[src/rtl/dmem_arbiter_pkg.sv]
// rtl/dmem_arbiter_pkg.sv - shared encodings for the data-memory arbiter
//
// Purpose: owner and FSM state encodings, byte-select width and the grant
//          vector type used by dmem_arbiter and dmem_rr_pick.
// Ports:   none (package).
package dmem_arbiter_pkg;

  localparam int DMEM_BSEL = 4;

  localparam logic OWNER_CPU = 1'b0;
  localparam logic OWNER_EXT = 1'b1;

  typedef enum logic [1:0] {
    ST_IDLE = 2'b00,
    ST_CPU  = 2'b01,
    ST_EXT  = 2'b10
  } dmem_state_e;

  typedef struct packed {
    logic cpu;
    logic ext;
  } dmem_gnt_t;

endpackage

[src/rtl/dmem_rr_pick.sv]
// rtl/dmem_rr_pick.sv - combinational grant selection for the two requesters
//
// Purpose: picks the winner of the memory port for this cycle.
// Ports:   cpu_req/ext_req  - request bits (already gated by reset)
//          last_winner      - winner of the most recent conflict
//          lock_req         - previous grant was external and ext_lock is high
//          burst_cnt        - external grants so far in the current locked burst
//          gnt              - one-hot (or zero) grant vector
module dmem_rr_pick
  import dmem_arbiter_pkg::*;
#(
  parameter int MAX_BURST = 4
) (
  input  logic       cpu_req,
  input  logic       ext_req,
  input  logic       last_winner,
  input  logic       lock_req,
  input  logic [3:0] burst_cnt,
  output dmem_gnt_t  gnt
);

  localparam logic [3:0] MAX_BURST_C = 4'(MAX_BURST);

  always_comb begin
    gnt = '0;
    if (cpu_req && !ext_req) begin
      gnt.cpu = 1'b1;
    end else if (ext_req && !cpu_req) begin
      gnt.ext = 1'b1;
    end else if (cpu_req && ext_req) begin
      // A locked burst keeps the port until the budget runs out; after that
      // the conflict falls back to strict alternation.
      if (lock_req && (burst_cnt < MAX_BURST_C)) begin
        gnt.ext = 1'b1;
      end else if (last_winner == OWNER_CPU) begin
        gnt.ext = 1'b1;
      end else begin
        gnt.cpu = 1'b1;
      end
    end
  end

endmodule

[src/rtl/dmem_arbiter.sv]
// rtl/dmem_arbiter.sv - data-memory port arbiter between CPU MEM stage and external master
//
// Purpose: shares one synchronous data RAM port, stalls the CPU when it loses,
//          honours bounded external burst locking and routes read responses.
// Ports:   cpu_clk_50M/cpu_rst_n         - clock, async active-low reset
//          cpu_dce/daddr/we/dre/din      - CPU MEM-stage request bundle
//          cpu_stall/rvalid/dout         - CPU stall and read response
//          ext_req/addr/we/din/lock      - external master request bundle
//          ext_gnt/rvalid/dout           - external grant and read response
//          mem_ce/addr/we/din, mem_dout  - RAM port (read data one cycle later)
module dmem_arbiter
  import dmem_arbiter_pkg::*;
#(
  parameter int MAX_BURST = 4,
  parameter int ADDR_W    = 32,
  parameter int DATA_W    = 32
) (
  input  logic                 cpu_clk_50M,
  input  logic                 cpu_rst_n,
  input  logic                 cpu_dce,
  input  logic [ADDR_W-1:0]    cpu_daddr,
  input  logic [DMEM_BSEL-1:0] cpu_we,
  input  logic [DMEM_BSEL-1:0] cpu_dre,
  input  logic [DATA_W-1:0]    cpu_din,
  output logic                 cpu_stall,
  output logic                 cpu_rvalid,
  output logic [DATA_W-1:0]    cpu_dout,
  input  logic                 ext_req,
  input  logic [ADDR_W-1:0]    ext_addr,
  input  logic [DMEM_BSEL-1:0] ext_we,
  input  logic [DATA_W-1:0]    ext_din,
  input  logic                 ext_lock,
  output logic                 ext_gnt,
  output logic                 ext_rvalid,
  output logic [DATA_W-1:0]    ext_dout,
  output logic                 mem_ce,
  output logic [ADDR_W-1:0]    mem_addr,
  output logic [DMEM_BSEL-1:0] mem_we,
  output logic [DATA_W-1:0]    mem_din,
  input  logic [DATA_W-1:0]    mem_dout
);

  localparam logic [3:0] MAX_BURST_C = 4'(MAX_BURST);

  // Byte read enables travel to WB through the pipeline, not through here.
  logic unused_dre;
  assign unused_dre = ^cpu_dre;

  dmem_state_e state_q, state_d;
  logic        last_winner_q, last_winner_d;
  logic [3:0]  burst_cnt_q, burst_cnt_d;
  logic        rsp_pending_q, rsp_pending_d;
  logic        rsp_owner_q, rsp_owner_d;

  // Gating the requests with reset forces every grant-derived output to 0
  // for as long as reset is held, combinational paths included.
  logic      cpu_req, ext_req_v, lock_req;
  dmem_gnt_t gnt;

  assign cpu_req   = cpu_dce & cpu_rst_n;
  assign ext_req_v = ext_req & cpu_rst_n;
  assign lock_req  = (state_q == ST_EXT) & ext_lock;

  dmem_rr_pick #(
    .MAX_BURST(MAX_BURST)
  ) u_pick (
    .cpu_req    (cpu_req),
    .ext_req    (ext_req_v),
    .last_winner(last_winner_q),
    .lock_req   (lock_req),
    .burst_cnt  (burst_cnt_q),
    .gnt        (gnt)
  );

  always_comb begin
    state_d       = ST_IDLE;
    last_winner_d = last_winner_q;
    burst_cnt_d   = '0;
    rsp_pending_d = 1'b0;
    rsp_owner_d   = rsp_owner_q;

    if (gnt.cpu) begin
      state_d = ST_CPU;
    end else if (gnt.ext) begin
      state_d = ST_EXT;
    end

    if (cpu_req && ext_req_v) begin
      last_winner_d = gnt.ext ? OWNER_EXT : OWNER_CPU;
    end

    // Only external grants taken while the CPU waits consume the burst
    // budget; with the CPU idle the count holds and bursts run unbounded.
    if (gnt.ext) begin
      burst_cnt_d = burst_cnt_q;
      if (cpu_req && (burst_cnt_q != MAX_BURST_C)) begin
        burst_cnt_d = burst_cnt_q + 4'd1;
      end
    end

    if (gnt.cpu && (cpu_we == '0)) begin
      rsp_pending_d = 1'b1;
      rsp_owner_d   = OWNER_CPU;
    end else if (gnt.ext && (ext_we == '0)) begin
      rsp_pending_d = 1'b1;
      rsp_owner_d   = OWNER_EXT;
    end
  end

  always_ff @(posedge cpu_clk_50M or negedge cpu_rst_n) begin
    if (!cpu_rst_n) begin
      state_q       <= ST_IDLE;
      last_winner_q <= OWNER_CPU;
      burst_cnt_q   <= '0;
      rsp_pending_q <= 1'b0;
      rsp_owner_q   <= OWNER_CPU;
    end else begin
      state_q       <= state_d;
      last_winner_q <= last_winner_d;
      burst_cnt_q   <= burst_cnt_d;
      rsp_pending_q <= rsp_pending_d;
      rsp_owner_q   <= rsp_owner_d;
    end
  end

  assign cpu_stall = cpu_req & ~gnt.cpu;
  assign ext_gnt   = ext_req_v & gnt.ext;

  assign mem_ce   = gnt.cpu | gnt.ext;
  assign mem_addr = gnt.cpu ? cpu_daddr : (gnt.ext ? ext_addr : '0);
  assign mem_we   = gnt.cpu ? cpu_we    : (gnt.ext ? ext_we   : '0);
  assign mem_din  = gnt.cpu ? cpu_din   : (gnt.ext ? ext_din  : '0);

  assign cpu_rvalid = rsp_pending_q & (rsp_owner_q == OWNER_CPU);
  assign ext_rvalid = rsp_pending_q & (rsp_owner_q == OWNER_EXT);
  assign cpu_dout   = cpu_rvalid ? mem_dout : '0;
  assign ext_dout   = ext_rvalid ? mem_dout : '0;

endmodule

[config.mk]
export PLATFORM = asap7
export DESIGN_NAME = dmem_arbiter
export DESIGN_NICKNAME = d
export VERILOG_FILES = /design/src/rtl/dmem_arbiter_pkg.sv /design/src/rtl/dmem_rr_pick.sv /design/src/rtl/dmem_arbiter.sv
export SDC_FILE = /design/constraint.sdc
export NUM_CORES = 1
export LEC_CHECK = 0
export BUFFER_PORTS_ARGS = -buffer_cell BUFx3_ASAP7_75t_R
export CORE_UTILIZATION = 31
export CORNER = BC
export CTS_BUF_LIST = BUFx8_ASAP7_75t_R BUFx16f_ASAP7_75t_R
export DETAILED_ROUTE_END_ITERATION = 12
export PLACE_DENSITY = 0.95
export SLEW_MARGIN = 10
export SYNTH_ARGS = -nofsm -noshare
export SYNTH_HDL_FRONTEND = slang
export SYNTH_SLANG_ARGS = --single-unit
[constraint.sdc]
# times in ps, capacitances in fF
create_clock -name cpu_clk_50M -period 550 [get_ports cpu_clk_50M]
set_clock_uncertainty 20 [all_clocks]
set_input_delay 27.5 -clock cpu_clk_50M [delete_from_list [all_inputs] [get_ports cpu_clk_50M]]
set_output_delay 27.5 -clock cpu_clk_50M [all_outputs]
set_load 10 [all_outputs]
==> impl_metrics.py, run 1 <==
metrics = {
    "outcome": {
        "status": "completed",
    },
    "detailed_routing": {
        "drtIter0Drc": 105,
        "ant_nets": 0,
        "routed-wl-m3_um": 509,
        "first_pass_iters": 4,
        "wl_m4_um": 318,
        "vias": 3643,
        "via_per_inst": 6.34,
        "drt_wl_total_mm": 1.32,
        "wirelength_m2_um": 347,
        "wl_per_cell_um": 2.29,
        "drc": 0,
    },
    "yosys": {
        "ys_top_cells_by_area": "AO22x1 38%, DFFASRHQNx1 14%, AND2x2 13%, AND3x1 13%, BUFx2 7.4%",
        "synth_cells": 209,
        "ys_seq_area_share_pct": 14.4,
        "ys_ff_latch": 9,
        "yosys_warnings": 1,
        "synthSimpleGateAreaFrac_pct": 31.6,
        "synthXorXnorAreaFrac_pct": 0.679,
        "synth_cell_types": 22,
        "yosys.area.top_type": "AO22x1",
        "netlist.area_leader.share_pct": 37.8,
        "synth_comb_area_leader": "compound AO/OA/AOI/OAI gates",
        "avgSynthCellArea_um2": 0.113,
        "synth-compound-area-share_pct": 43.2,
        "syn_area_um2": 23.6,
        "synth-adder-area-share_pct": 0,
    },
    "sta": {
        "postLayoutSetupSlackWorst_ps": 180,
        "rsz0062_at_grt": "false",
        "worstMarginPinSlew_ps": 181,
        "finalMaxSlewViolations": 0,
        "finalSetupViolCount": 0,
        "fin_setup_tns_ps": 0,
        "post-route-min-period_ps": 370,
        "fmax_ghz": 2.70,
        "fin_crit_sh_pct": 67.3,
        "slew_headroom_pct": 43.5,
        "hold_viol": 0,
    },
    "global_routing": {
        "track_usage_pct": 13.2,
        "grt_max_degree": 38,
        "grt_first_pass_wirelength_mm": 1.91,
        "grt_overflow": 0,
        "grt_pass1_vias": 3642,
    },
    "hold_path": {
        "min_to": "rsp_pending_q",
        "min_from": "cpu_dce",
        "min_path_cells": 3,
        "hold_class": "in2reg",
    },
    "worst_setup_path": {
        "r2r_slack_ps": 369,
        "crit_fanout": 35,
        "cp-end-kind": "output port",
        "crit_required_ps": 502,
        "rr_startpoint": "burst_cnt_q[2]",
        "r2r_cells": 4,
        "cp.arrival_ps": 323,
        "path_class": "reg2out",
        "start_kind": "flop",
        "crit-reg2reg-capture": "state_q[1]",
    },
    "placed_design": {
        "post-place-ws_ps": 216,
        "dp.cells": 568,
        "place_congestion": 0.632,
        "place_hpwl_mm": 1.18,
        "io_buffers": 309,
    },
    "final_layout": {
        "fin_nets": 689,
        "finish.utilization_pct": 70.2,
        "layout-drive-gt1-share_pct": 70.5,
        "instances_no_fill": 575,
        "area_delta_synth_final_pct": 123,
        "n_antenna_cell": 0,
        "filler_cell_count": 375,
    },
    "die": {
        "row_count": 32,
        "fp.coreArea_um2": 75.1,
        "dieArea_um2": 115,
        "io_pins": 314,
        "die_w_um": 10.7,
        "die_y_um": 10.7,
        "start_util_pct": 31.5,
    },
    "pwr": {
        "p_per_area_nw_per_um2": 4390,
        "irDropWorstVdd_uv": 1220,
        "leakage_nw": 36.2,
    },
    "clocking": {
        "clock-sinks": 9,
        "cts_tree": "done",
        "cts-root-buf": "BUFx8",
        "htree_levels": 1,
        "cts_resized": 0,
        "cts_max_path_buffers": 2,
        "clkTransAtPathRegs_ps": 8,
        "cts_buffers": 3,
        "insertion_delay_ps": 32,
    },
    "job": {
        "cap_violations": 0,
    },
}
[layout make-up]
type                       instances  area, um2  share of cell area [%]
multi-input combinational        165       17.8                    33.8
inverter                           8      0.350                   0.664
tap                               64       1.87                    3.54
tie                                9      0.394                   0.746
clock buffer                       3      0.525                   0.995
clock inverter                     1     0.0437                  0.0829
sequential                         9       3.41                    6.47
timing repair buffer             316       28.3                    53.7
[placed cells by master, fill, tap and decap left out]
cell type    Yosys  final
NAND2x1          5      5
OA21x2           3      3
OR5x1            1      1
TIEHIx1          1      9
AND4x2           1      1
BUFx8            0      3
INVx1            8      9
DFFASRHQNx1      9      9
AOI22x1          1      1
BUFx12f          0      4
OAI21x1          1      1
AND4x1           1      1
BUFx2           24      3
AND2x2          35     35
AOI21x1          4      4
OR3x2            1      1
AND3x1          35     35
XNOR2x2          1      1
AO22x1          68     68
OR4x1            2      2
BUFx3            0    309
OR3x1            2      2
NOR2x1           1      1
AO21x1           3      3
[where the power goes]
part	internal (mW)	switching, mW	total (mW)	leakage [nW]
sequential	0.0194	0.00900	0.0284	0.961
combinational	0.0720	0.0968	0.169	34.8
clock	0.0250	0.00936	0.0343	0.473
[critical path, stage by stage, from the launching register on]
cell,delay (ps)
DFFASRHQNx1,113
NOR2x1,109
AND2x2,38
BUFx3,21
[registers in the layout, summed over array words and instances, names as in the netlist]
signal,flops
state_q,2
rsp_owner_q,1
burst_cnt_q,4
last_winner_q,1
rsp_pending_q,1
[cells in the mapped netlist]
cell type     n
AO22x1       68
AND2x2       35
AND3x1       35
BUFx2        24
DFFASRHQNx1   9
INVx1         8
NAND2x1       5
AOI21x1       4
AO21x1        3
OA21x2        3
BUFx4f        2
OR3x1         2
OR4x1         2
AND4x1        1
AND4x2        1
AOI22x1       1
NOR2x1        1
OAI21x1       1
OR3x2         1
OR5x1         1
TIEHIx1       1
XNOR2x2       1
[through the flow]
| step | hold WS [ps] | cell area (um2) | power, mW |
|---|---|---|---|
| 3_5_place_dp | 11.9 | 51.9 | 0.197 |
| 4_1_cts | 3.05 | 52.7 | 0.232 |
| 3_3_place_gp | 12.0 | 50.9 | 0.193 |
| 5_1_grt | 3.94 | 52.7 | 0.238 |
| 2_1_floorplan | -9.40 | 24.0 | 0.128 |
| 6_report | 3.41 | 52.7 | 0.232 |
[repair_timing]
item                                    in CTS  in global routing
endpoints found under the setup margin       0                  0
hold buffers                                 3                  0
endpoints found under the hold margin       11                  0
setup buffers                                0                  0
[layer usage]
metal / vias up / track usage (%) / part of all wire [%]
M7: - / 0 / 0
M6: 0 / 0 / 0
M5: 0 / 5.89 / 11
M4: 143 / 12.9 / 24
M3: 422 / 24.1 / 39
M2: 1694 / 22.8 / 26
M1: 1384 / - / -
[worst max path at each step]
stage | slack [ps] | startpoint | cells after the start | to
final | 180 | rsp_owner_q | 3 | ext_dout[17]
after CTS | 182 | rsp_owner_q | 3 | ext_dout[14]
after floorplan | 318 | burst_cnt_q[2] | 5 | mem_din[17]
after global routing | 167 | rsp_owner_q | 3 | ext_dout[22]
after global placement | 219 | rsp_owner_q | 3 | ext_dout[14]
after detailed placement | 216 | rsp_owner_q | 3 | ext_dout[14]
[cell families (layout without fill, tap and decap cells)]
family,Yosys count,in the layout
buffers and inverters,34,328
AO/OA/AOI/OAI,80,80
flip-flops,9,9
AND/OR/NAND/NOR,84,84
XOR/XNOR,1,1
other,1,9
Power figures use the tool's default switching activity.
==> run 2: changes to the inputs <==
- CORE_UTILIZATION: 31 -> 30
- PLACE_DENSITY: 0.95 -> 0.94
- clock period: 550 -> 348 ps (I/O delays scaled with it)
==> run 2 against run 1 <==
Net effect: clock power rose by 58%; combinational power rose by 63%; worst setup slack got worse by 140 ps; largest power group unchanged.
==> impl_metrics.py, run 2 (synthesized netlist as in run 1, its figures left out) <==
metrics = {
    "clocking": {
        "postCtsSetupBuffers": 0,
        "ctsHoldBuffers": 10,
        "clkTransAtPathRegs_ps": 8,
        "cts_buffers": 3,
        "cts_tree": "done",
        "htree_levels": 1,
        "clock-sinks": 9,
        "cts-root-buf": "BUFx8",
        "insertion_delay_ps": 32,
        "cts_resized": 0,
        "cts_max_path_buffers": 2,
    },
    "outcome": {
        "status": "completed",
    },
    "placed_design": {
        "place_congestion": 0.637,
        "place_hpwl_mm": 1.19,
        "io_buffers": 309,
    },
    "sta": {
        "fin_setup_tns_ps": 0,
        "hold_viol": 0,
        "finalSetupViolCount": 0,
        "post-route-min-period_ps": 303,
        "finalMaxSlewViolations": 0,
        "slew_headroom_pct": 51.4,
        "worstMarginPinSlew_ps": 156,
        "fmax_ghz": 3.30,
        "rsz0062_at_grt": "false",
        "fin_crit_sh_pct": 87.2,
    },
    "global_routing": {
        "track_usage_pct": 13.4,
        "grt_max_degree": 68,
        "grt_pass1_vias": 3521,
        "grt_first_pass_wirelength_mm": 2.01,
        "grt_overflow": 0,
    },
    "final_layout": {
        "fin_nets": 695,
        "largest_reg_flops": 4,
        "filler_cell_count": 419,
        "top_regs": "burst_cnt_q (4), state_q (2)",
        "layout_common_cells": "312 x BUFx3, 68 x AO22x1, 35 x AND3x1, 35 x AND2x2, 10 x BUFx2",
        "layout_commonest_cell": "BUFx3",
        "n_antenna_cell": 0,
        "max_flop_register": "burst_cnt_q",
        "area_delta_synth_final_pct": 122,
        "layout-drive-gt1-share_pct": 70.8,
    },
    "worst_setup_path": {
        "path_class": "reg2out",
        "start_kind": "flop",
        "cp-end-kind": "output port",
        "crit_fanout": 63,
        "crit_required_ps": 311,
        "cp.arrival_ps": 266,
    },
    "die": {
        "die_w_um": 10.9,
        "io_pins": 314,
        "start_util_pct": 31.1,
        "row_count": 32,
        "dieArea_um2": 118,
        "die_y_um": 10.9,
        "fp.coreArea_um2": 76.0,
    },
    "pwr": {
        "irDropWorstVdd_uv": 2030,
        "total_power_mw": 0.363,
        "leakage_nw": 35.6,
        "p_per_area_nw_per_um2": 6910,
    },
    "detailed_routing": {
        "via_per_inst": 6.23,
        "first_pass_iters": 4,
        "drc": 0,
        "ant_nets": 0,
        "drt_wl_total_mm": 1.34,
        "drtIter0Drc": 77,
        "wl_per_cell_um": 2.30,
        "vias": 3621,
    },
    "hold_path": {
        "hold_class": "in2reg",
    },
    "job": {
        "cap_violations": 0,
    },
}
-- run 2: per-stage QoR --
stage / std cells / hold WS, ps / utilization [%] / area [um2] / worst slack, ps
global route: 581 / 4.69 / 69.0 / 52.5 / 40.9
global placement: 567 / 1.71 / 67.3 / 51.2 / 89.4
finish: 581 / 4.20 / 69.0 / 52.5 / 44.6
detailed placement: 567 / 1.91 / 67.3 / 51.2 / 86.7
CTS: 581 / 4.09 / 69.0 / 52.5 / 52.1
floorplan: 217 / -19.5 / - / 24.0 / 126
-- run 2: critical path, cell delays in order, from the launching register on --
cell and delay, ps:
DFFASRHQNx1 49, AND4x2 32, AO21x1 21, AOI21x1 20, BUFx3 41, AO22x1 31, BUFx3 22
-- run 2: final cells by class --
| type | instances | area, um2 | share of cell area (%) |
|---|---|---|---|
| multi-input cells | 165 | 17.8 | 34.0 |
| inverters | 8 | 0.350 | 0.667 |
| clock inverters | 1 | 0.0437 | 0.0834 |
| well taps | 64 | 1.87 | 3.56 |
| clock buffers | 3 | 0.525 | 1.00 |
| tie cells | 9 | 0.394 | 0.750 |
| flip-flops and latches | 9 | 3.41 | 6.50 |
| repair buffers | 322 | 28.0 | 53.4 |
-- run 2: worst paths after layout --
check	slack (ps)	endpoint	from	depth (start not counted)
max in group asynchronous	288	last_winner_q	cpu_rst_n	4
hold / removal	4	burst_cnt_q[0]	cpu_dce	4
min in group asynchronous	7	burst_cnt_q[3]	cpu_rst_n	4
setup reg to reg	171	burst_cnt_q[2]	burst_cnt_q[2]	4
setup / recovery	45	mem_addr[30]	burst_cnt_q[2]	6
hold reg to reg	34	burst_cnt_q[2]	burst_cnt_q[2]	2
-- run 2: layer usage --
| layer | track usage, % | wire length [um] | up-vias |
|---|---|---|---|
| M7 | 0 | 0 | - |
| M6 | 0 | 0 | 0 |
| M5 | 6.35 | 113 | 0 |
| M4 | 12.3 | 279 | 129 |
| M3 | 24.8 | 554 | 402 |
| M2 | 22.7 | 390 | 1694 |
| M1 | - | - | 1396 |
-- run 2: power by group --
group	switching, mW	internal (mW)	total [mW]
clock	0.0146	0.0395	0.0541
combinational	0.164	0.111	0.275
sequential	0.00259	0.0306	0.0332
total	0.181	0.181	0.363
==> run 3: changes to the inputs <==
- ABC_AREA: default -> 1
- CORE_UTILIZATION: 30 -> 31
- PLACE_DENSITY: 0.94 -> 0.86
==> run 3 against run 2 <==
Net effect: worst setup slack lost 13 ps; register-to-register slack lost 66 ps; critical path depth grew 3; clock power grew 2%; highest routed layer unchanged.
==> impl_metrics.py, run 3 <==
metrics = {
    "clocking": {
        "cts-root-buf": "BUFx8",
        "postCtsSetupBuffers": 0,
        "clkTransAtPathRegs_ps": 8,
        "insertion_delay_ps": 32,
        "cts_tree": "done",
        "cts_buffers": 3,
        "cts_max_path_buffers": 2,
        "clock-sinks": 9,
        "htree_levels": 1,
    },
    "detailed_routing": {
        "via_per_inst": 5.52,
        "drc": 0,
        "wl_per_cell_um": 1.77,
        "drtIter0Drc": 49,
        "first_pass_iters": 5,
        "vias": 4071,
        "drt_wl_total_mm": 1.30,
        "ant_nets": 0,
    },
    "pwr": {
        "p_per_area_nw_per_um2": 6380,
        "irDropWorstVdd_uv": 2380,
        "total_power_mw": 0.399,
        "leakage_nw": 44.1,
    },
    "die": {
        "io_pins": 314,
        "start_util_pct": 31.5,
        "row_count": 38,
        "die_y_um": 12.4,
        "die_w_um": 12.4,
        "dieArea_um2": 154,
        "fp.coreArea_um2": 106,
    },
    "job": {
        "cap_violations": 0,
    },
    "yosys": {
        "synth_top_cells_by_count": "80 x INVx1, 70 x OAI21x1, 58 x NAND2x1",
        "synth_ff_type": "DFFASRHQNx1",
        "syn_area_um2": 33.5,
        "yosys.area.top_type": "OAI21x1",
        "synth_cells": 351,
        "ys_ff_latch": 9,
        "yosys_warnings": 1,
        "netlist.area_leader.share_pct": 24.4,
        "ys_top_cells_by_area": "OAI21x1 24%, NAND2x1 15%, INVx1 10%, DFFASRHQNx1 10%, AND3x1 9.4%",
        "ys_seq_area_share_pct": 10.2,
        "synth_most_common_cell": "INVx1",
        "synth_cell_types": 20,
        "avgSynthCellArea_um2": 0.0955,
        "synthArstFlopShare_pct": 100,
    },
    "final_layout": {
        "max_flop_register": "burst_cnt_q",
        "largest_reg_flops": 4,
        "layout_commonest_cell": "BUFx3",
        "fin_nets": 840,
        "top_regs": "burst_cnt_q (4), state_q (2)",
        "layout_common_cells": "315 x BUFx3, 80 x INVx1, 70 x OAI21x1",
        "n_antenna_cell": 0,
        "layout-drive-gt1-share_pct": 58.0,
        "area_delta_synth_final_pct": 86.6,
        "instances_no_fill": 738,
    },
    "worst_setup_path": {
        "path_class": "reg2out",
        "critPathTopFamily": "buffers and inverters",
        "rr_startpoint": "burst_cnt_q[2]",
        "path_cells": "INVx2 > AND2x2 > INVx1 > AOI21x1 > AOI21x1 > BUFx6f > NAND2x1 > OAI21x1 > BUFx3",
        "cp-end-kind": "output port",
        "path_buf_inv": 4,
        "slowest_stage": "DFFASRHQNx1",
        "cp.arrival_ps": 279,
        "cp-startpoint": "burst_cnt_q[2]",
        "slowest_delay_ps": 49,
        "start_kind": "flop",
        "crit_required_ps": 311,
        "cp_common_cell": "AOI21x1",
        "crit_fanout": 45,
    },
    "sta": {
        "fin_setup_tns_ps": 0,
        "post-route-min-period_ps": 317,
        "fin_crit_sh_pct": 91.0,
        "slew_headroom_pct": 51.8,
        "fmax_ghz": 3.16,
        "rsz0062_at_grt": "false",
        "finalMaxSlewViolations": 0,
        "worstMarginPinSlew_ps": 154,
        "hold_viol": 0,
        "finalSetupViolCount": 0,
    },
    "placed_design": {
        "io_buffers": 309,
        "place_congestion": 0.618,
        "place_hpwl_mm": 1.19,
        "dp.cells": 728,
    },
    "global_routing": {
        "grtUsagem3_pct": 18.8,
        "grt_pass1_vias": 4258,
        "grtUsagem2_pct": 16.6,
        "use_m4_pct": 8.76,
        "grt_first_pass_wirelength_mm": 1.97,
        "grt_max_degree": 46,
        "track_usage_pct": 9.82,
        "grt_overflow": 0,
        "top_usage_layer": "M3",
    },
    "hold_path": {
        "hold_class": "in2reg",
        "min_from": "cpu_we[1]",
    },
    "outcome": {
        "status": "completed",
    },
}
run 3: area by class of cell:
| cell class | count | area [um2] |
|---|---|---|
| tap | 76 | 2.22 |
| sequential | 9 | 3.41 |
| fill | 558 | 43.9 |
| inverter | 81 | 3.56 |
| multi-input combinational | 236 | 24.1 |
| clock inverter | 1 | 0.0583 |
| timing repair buffer | 323 | 28.3 |
| tie | 9 | 0.394 |
| clock buffer | 3 | 0.525 |
run 3: power breakdown:
group / switching [mW] / internal (mW) / total [mW]
registers: 0.00171 / 0.0299 / 0.0316
clock network: 0.0155 / 0.0397 / 0.0553
logic: 0.196 / 0.116 / 0.312
run 3: worst reg2reg max path, stage delays in order (launching register included):
cell and delay, ps:
DFFASRHQNx1 49, INVx2 10, AND2x2 18, INVx1 9, AOI21x1 14, OAI21x1 45
BUFx3 41, NOR2x1 16, NOR2x1 9
run 3: through the flow:
stage                     hold WS, ps  cell area [um2]  util [%]  setup slack (ps)
final                           0.958             62.5      58.8              31.4
after global routing             2.10             62.5      58.8              34.3
after CTS                       0.752             62.5      58.8              48.7
after detailed placement         1.94             61.5      57.8              83.5
after global placement           2.16             61.5      57.8              89.0
after floorplan                 -19.5             33.9         -               126
run 3: metal layers:
| metal | part of all wire (%) | wire length, um | up-vias |
|---|---|---|---|
| M1 | - | - | 1677 |
| M2 | 28 | 367 | 1890 |
| M3 | 42 | 545 | 384 |
| M4 | 22 | 285 | 120 |
| M5 | 8.1 | 105 | 0 |
| M6 | 0 | 0 | 0 |
| M7 | 0 | 0 | - |
run 3: logic make-up after synthesis:
kind of cell | after synthesis | synth area share, %
AND/OR/NAND/NOR | 159 | 45.1
buffers and inverters | 105 | 17.9
AO/OA/AOI/OAI | 76 | 26.2
flip-flops | 9 | 10.2
XOR/XNOR | 1 | 0.479
other | 1 | 0.131
run 3: final timing paths:
kind                       slack (ps)  depth (start not counted)        endpoint
min                                 1                          5   rsp_pending_q
max                                31                          9     mem_din[24]
max reg2reg                       105                          8     rsp_owner_q
min reg2reg                        31                          2   last_winner_q
min in group asynchronous           1                          4      state_q[0]
max in group asynchronous         295                          4  burst_cnt_q[1]
run 3: repair_timing:
action,4_1_cts,5_1_grt
setup endpoints to repair,0,0
hold endpoints to repair,12,0
resized for setup,0,0
hold buffers,6,0
